### config.mk
export PLATFORM = ihp-sg13g2
export DESIGN_NAME = alu_issue_ctrl
export DESIGN_NICKNAME = d
export VERILOG_FILES = /design/src/rtl/alu_issue_ctrl.sv
export SDC_FILE = /design/constraint.sdc
export NUM_CORES = 1
export LEC_CHECK = 0
export BUFFER_PORTS_ARGS = -buffer_cell sg13g2_buf_2
export CORE_ASPECT_RATIO = 2
export CORE_MARGIN = 22
export CORE_UTILIZATION = 52
export CTS_BUF_LIST = sg13g2_buf_4 sg13g2_buf_8
export CTS_CLUSTER_DIAMETER = 50
export DETAILED_ROUTE_END_ITERATION = 12
export GPL_ROUTABILITY_DRIVEN = 0
export PLACE_DENSITY = 0.78
export SYNTH_ARGS = -nofsm -noshare
export SYNTH_HDL_FRONTEND = slang
export SYNTH_SLANG_ARGS = --single-unit
export TNS_END_PERCENT = 10
### constraint.sdc
create_clock -name clk -period 2.18 [get_ports clk]
set_input_delay 0 -clock clk [delete_from_list [all_inputs] [get_ports clk]]
set_output_delay 0 -clock clk [all_outputs]
set_load 0.05 [all_outputs]
### src/rtl/alu_issue_ctrl.sv
// rtl/alu_issue_ctrl.sv - RV64 ALU-op decoder with a 2-entry decoded-op issue buffer
module alu_issue_ctrl #(
    parameter int DEPTH = 2
) (
    input  logic        clk,
    input  logic        reset,
    input  logic        in_valid,
    output logic        in_ready,
    input  logic [31:0] instr,
    input  logic [63:0] rs1_data,
    input  logic [63:0] rs2_data,
    input  logic        flush,
    output logic        out_valid,
    input  logic        out_ready,
    output logic [3:0]  ALUOp,
    output logic [63:0] a,
    output logic [63:0] b,
    output logic [7:0]  illegal_cnt
);

    localparam logic [3:0] OP_AND = 4'b0000;
    localparam logic [3:0] OP_OR  = 4'b0001;
    localparam logic [3:0] OP_ADD = 4'b0010;
    localparam logic [3:0] OP_SUB = 4'b0110;
    localparam logic [3:0] OP_SLL = 4'b1000;

    logic [6:0]  opcode;
    logic [2:0]  funct3;
    logic [6:0]  funct7;
    logic [63:0] imm_i;
    logic [63:0] imm_s;
    logic [63:0] shamt;

    logic        dec_legal;
    logic [3:0]  dec_op;
    logic [63:0] dec_b;

    // Head entry lives in slot 0; slot 1 only holds the second-oldest entry.
    logic [1:0]  occ;
    logic [3:0]  op0, op1;
    logic [63:0] a0, a1, b0, b1;

    logic accept;
    logic push;
    logic pop;
    logic unused_rs1_field;

    assign opcode = instr[6:0];
    assign funct3 = instr[14:12];
    assign funct7 = instr[31:25];
    assign imm_i  = {{52{instr[31]}}, instr[31:20]};
    assign imm_s  = {{52{instr[31]}}, instr[31:25], instr[11:7]};
    assign shamt  = {58'd0, instr[25:20]};

    // Register indices are resolved upstream; only the operand data matters here.
    assign unused_rs1_field = ^instr[19:15];

    // Classify the instruction and select the ALU op and operand B.
    always_comb begin
        dec_legal = 1'b0;
        dec_op    = OP_AND;
        dec_b     = rs2_data;
        case (opcode)
            7'b0110011: begin
                if (funct3 == 3'b000 && funct7 == 7'b0000000) begin
                    dec_legal = 1'b1;
                    dec_op    = OP_ADD;
                end else if (funct3 == 3'b000 && funct7 == 7'b0100000) begin
                    dec_legal = 1'b1;
                    dec_op    = OP_SUB;
                end else if (funct3 == 3'b111 && funct7 == 7'b0000000) begin
                    dec_legal = 1'b1;
                    dec_op    = OP_AND;
                end else if (funct3 == 3'b110 && funct7 == 7'b0000000) begin
                    dec_legal = 1'b1;
                    dec_op    = OP_OR;
                end
            end
            7'b0010011: begin
                if (funct3 == 3'b000) begin
                    dec_legal = 1'b1;
                    dec_op    = OP_ADD;
                    dec_b     = imm_i;
                end else if (funct3 == 3'b001 && instr[31:26] == 6'd0) begin
                    dec_legal = 1'b1;
                    dec_op    = OP_SLL;
                    dec_b     = shamt;
                end
            end
            7'b0000011: begin
                if (funct3 == 3'b011) begin
                    dec_legal = 1'b1;
                    dec_op    = OP_ADD;
                    dec_b     = imm_i;
                end
            end
            7'b0100011: begin
                if (funct3 == 3'b011) begin
                    dec_legal = 1'b1;
                    dec_op    = OP_ADD;
                    dec_b     = imm_s;
                end
            end
            7'b1100011: begin
                if (funct3 == 3'b000) begin
                    dec_legal = 1'b1;
                    dec_op    = OP_SUB;
                end
            end
            default: ;
        endcase
    end

    assign in_ready  = int'(occ) < DEPTH;
    assign out_valid = (occ != 2'd0);
    assign accept    = in_valid && in_ready;
    assign push      = accept && dec_legal;
    assign pop       = out_valid && out_ready;

    // Outputs come straight from slot 0, forced to zero while the buffer is empty.
    assign ALUOp = out_valid ? op0 : 4'd0;
    assign a     = out_valid ? a0  : 64'd0;
    assign b     = out_valid ? b0  : 64'd0;

    // Shift-style FIFO: a pop moves slot 1 into slot 0, a push fills the lowest free slot.
    always_ff @(posedge clk or negedge reset) begin
        if (!reset) begin
            occ <= 2'd0;
            op0 <= 4'd0;
            a0  <= 64'd0;
            b0  <= 64'd0;
            op1 <= 4'd0;
            a1  <= 64'd0;
            b1  <= 64'd0;
        end else if (flush) begin
            occ <= 2'd0;
        end else if (push && pop) begin
            // Only reachable at occupancy 1, since a full buffer refuses pushes.
            op0 <= dec_op;
            a0  <= rs1_data;
            b0  <= dec_b;
        end else if (pop) begin
            op0 <= op1;
            a0  <= a1;
            b0  <= b1;
            occ <= occ - 2'd1;
        end else if (push) begin
            if (occ == 2'd0) begin
                op0 <= dec_op;
                a0  <= rs1_data;
                b0  <= dec_b;
            end else begin
                op1 <= dec_op;
                a1  <= rs1_data;
                b1  <= dec_b;
            end
            occ <= occ + 2'd1;
        end
    end

    // Count dropped undecodable instructions; flush does not cancel the count.
    always_ff @(posedge clk or negedge reset) begin
        if (!reset) begin
            illegal_cnt <= 8'd0;
        end else if (accept && !dec_legal && illegal_cnt != 8'hFF) begin
            illegal_cnt <= illegal_cnt + 8'd1;
        end
    end

endmodule

==> flow_metrics.env <==
export IMPL_io_pins=307
export IMPL_slew_violations=0
export IMPL_fin_setup_tns_ns=0
export IMPL_vias=11150
export IMPL_ys_top_cells_by_count="dfrbpq_1 (274), mux2_1 (264), and2_1 (144), nor2_1 (139), a21oi_1 (122)"
export IMPL_setup_viol=0
export IMPL_grt_overflow_total=0
export IMPL_die_area_mm2=0.07035
export IMPL_routedWlPerCell_um=31.12
export IMPL_path_class="flip-flop to output pin"
export IMPL_drt_iter0_drc=684
export IMPL_synth_area_leaders="dfrbpq_1 (54%), mux2_1 (19%), and2_1 (5.2%), a21oi_1 (4.4%), nor2_1 (4.0%)"
export IMPL_grt_pass1_wl_um=84960
export IMPL_syn_area_per_cell_um2=20.40
export IMPL_dr_wl_metal3_um=24510
export IMPL_register_area_mm2=0.01342
export IMPL_grt_max_degree=9
export IMPL_p_leak_nw=1275
export IMPL_drt_total_wl_um=56310
export IMPL_wl_metal2_um=30480
export IMPL_drtPass1Iterations=4
export IMPL_p_int_w=0.009480
export IMPL_ys_ff_latch=274
export IMPL_arrival_ns=1.98
export IMPL_finalNonFillerCells=1809
export IMPL_area_delta_synth_final_pct=25.04
export IMPL_r2r_cells=8
export IMPL_antenna_found_initial=0
export IMPL_drc_errors=0
export IMPL_die_h_um=353.7
export IMPL_yosysMostFrequentCell="dfrbpq_1"
export IMPL_crit_end="a[45]"
export IMPL_period_needed_ns=1.983
export IMPL_drive_gt1_frac=0.2189
export IMPL_syn_nets=1388
export IMPL_reg2reg_from="occ[1]"
export IMPL_rows=81
export IMPL_power_frac_comb=0.078
export IMPL_root_buffer="buf_8"
export IMPL_ir_drop_uv=3308
export IMPL_tritoncts="done"
export IMPL_critical_path_max_fanout=7
export IMPL_hpwl_um=42480
export IMPL_r2r_slack_ns=0.45
export IMPL_required_ns=2.18
export IMPL_sequentialPowerShare=0.660
export IMPL_synth_top_area_frac=0.5382
export IMPL_timing_hold_violations_final=0
export IMPL_rsz0062_at_grt="no"
export IMPL_p_per_area_mw_per_mm2=363.3
export IMPL_synth_cells=1223
export IMPL_skew_ns=0.009141
export IMPL_dp_cells=1624
export IMPL_ant_nets=0
export IMPL_io_buffers=301
export IMPL_synth_distinct_cells=34
export IMPL_synth_flop_cell="dfrbpq_1"
export IMPL_worst_setup_path_end_kind="output pin"
export IMPL_hold_path_class="primary input to flip-flop"
export IMPL_synth_seq_area_share=0.5382
export IMPL_diodes=0
export IMPL_dieWidth_um=198.9
export IMPL_slew_headroom=0.8585
export IMPL_max_slew_worst_pin_slew_ns=0.3549
export IMPL_cp_start_kind="flip-flop"
export IMPL_switchingPower_w=0.001849
export IMPL_viasPerCell=6.164
export IMPL_htree_levels=3
export IMPL_hold_depth=3
export IMPL_drv_fanout=0
export IMPL_fill_cells=2082
export IMPL_max_freq_ghz=0.5043
export IMPL_grt_pass1_vias=11547
export IMPL_clkTransAtPathRegs_ns=0.03
export IMPL_numCtsBuffers=45
export IMPL_wl_metal4_um=1313
export IMPL_yosysTopAreaCell="dfrbpq_1"
export IMPL_post_cts_resized=0
export IMPL_switching_share=0.1632
export IMPL_grt_usage=0.1042
export IMPL_coreArea_mm2=0.04732
export IMPL_status="finished, final reports clean"
export IMPL_fin_nets=1967
export IMPL_maxCapViolations=0
export IMPL_reg2reg_to="b0[9]"
export IMPL_fin_crit_sh=0.9095
export IMPL_cts_sinks=274
export IMPL_ys_warn_count=1
export IMPL_clock_power_share=0.261
export IMPL_initial_core_util=0.5271
export IMPL_syn_cell_area_mm2=0.02494
export IMPL_startpoint="occ[1]"
export IMPL_cts_path_max_buffers=3
export IMPL_clk_latency_ns=0.29
export IMPL_nWellTaps=0
export IMPL_multi_input_area_mm2=0.01004
[power groups by stage]
stage                     Sequential, W  Combinational (W)  Clock (W)
after floorplan                 0.00758           0.000342          0
after global placement          0.00754           0.000712          0
after detailed placement        0.00755           0.000732          0
after CTS                       0.00748           0.000883    0.00298
after global routing            0.00752           0.000953    0.00314
final                           0.00748           0.000889    0.00296
[routing by layer]
layer / share of wire / global-route usage / vias to the layer above
Metal2: 0.54 / 0.2711 / 5238
Metal4: 0.023 / 0.001734 / 0
Metal3: 0.44 / 0.1557 / 259
Metal5: 0 / 0 / -
Metal1: - / - / 5653
[flip-flops by register name, summed over array words and instances, names as in the netlist]
register and count:
occ 2, op0 4, illegal_cnt 8, op1 4, a0 64, b0 64
b1 64, a1 64
[worst min-delay path by stage]
stage                     slack [ns]         start      to
after floorplan                 0.05         flush  occ[1]
after global placement          0.15         flush  occ[1]
after detailed placement        0.15         flush  occ[0]
after CTS                     0.0008  rs2_data[60]  b1[60]
after global routing           0.004  rs2_data[60]  b1[60]
final                           0.03  rs2_data[11]  b1[11]
[final cells by class]
type | instances | share of cell area
Timing Repair Buffer | 635 | 0.2078
Multi-Input combinational cell | 837 | 0.3218
Inverter | 9 | 0.001571
Clock buffer | 49 | 0.03706
Clock inverter | 5 | 0.001396
Sequential cell | 274 | 0.4304
[worst max-delay path: stages, from the launching register on]
cell	delay, ns
dfrbpq_1	0.23
nor2_1	0.11
inv_1	0.23
buf_1	0.20
buf_1	0.16
buf_1	0.16
buf_1	0.14
buf_1	0.16
and2_1	0.13
buf_2	0.16
[timing repair]
action	CTS	global route
endpoints found under the hold margin	187	0
hold buffers	131	0
setup buffers	0	0
setup endpoints to repair	0	0
[metrics by stage]
stage	instance area (um2)	hold WS (ns)	util	setup WS [ns]	total power, W
finish	31190	0.02959	0.6591	0.1972	0.01133
detailed placement	27850	0.1536	0.5885	0.3677	0.008279
global route	31190	0.004023	0.6591	0.05038	0.01161
floorplan	24940	0.05278	-	0.7689	0.007919
global placement	27850	0.1464	0.5885	0.4318	0.008251
CTS	31190	0.0007687	0.6591	0.2556	0.01134
[kinds of logic (layout without fill, tap and decap cells)]
group / Yosys count / after routing / synth area share
AND/OR/NAND/NOR: 348 / 348 / 0.1193
buffers and inverters: 112 / 698 / 0.05951
multiplexers: 266 / 266 / 0.1936
AO/OA/AOI/OAI: 214 / 214 / 0.08413
flip-flops: 274 / 274 / 0.5382
XOR/XNOR: 9 / 9 / 0.005238
[placed cells by master (no fill, tap or decap)]
cell           instances
nand3b_1               4
o21ai_1               16
inv_4                  2
a21oi_2                1
a22oi_1               70
nor2_2                 1
mux2_1               264
inv_1                  9
nand2_1               11
buf_2                325
buf_4                  4
or2_1                  1
and3_1                 7
nor2b_2                2
or4_2                  1
and2_1               144
and4_1                 1
xor2_1                 1
xnor2_1                8
mux2_2                 2
nor2b_1                7
a221oi_1               5
nor4_2                 1
nor3_1                 7
inv_2                  3
dlygate4sd3_1        131
buf_1                171
buf_8                 53
dfrbpq_1             274
nand2b_1               5
nand3_1               10
or3_1                  1
a21oi_1              122
and3_2                 1
nor2_1               139
nand4_1                5
Note: power is estimated with default switching activity, not from simulation.
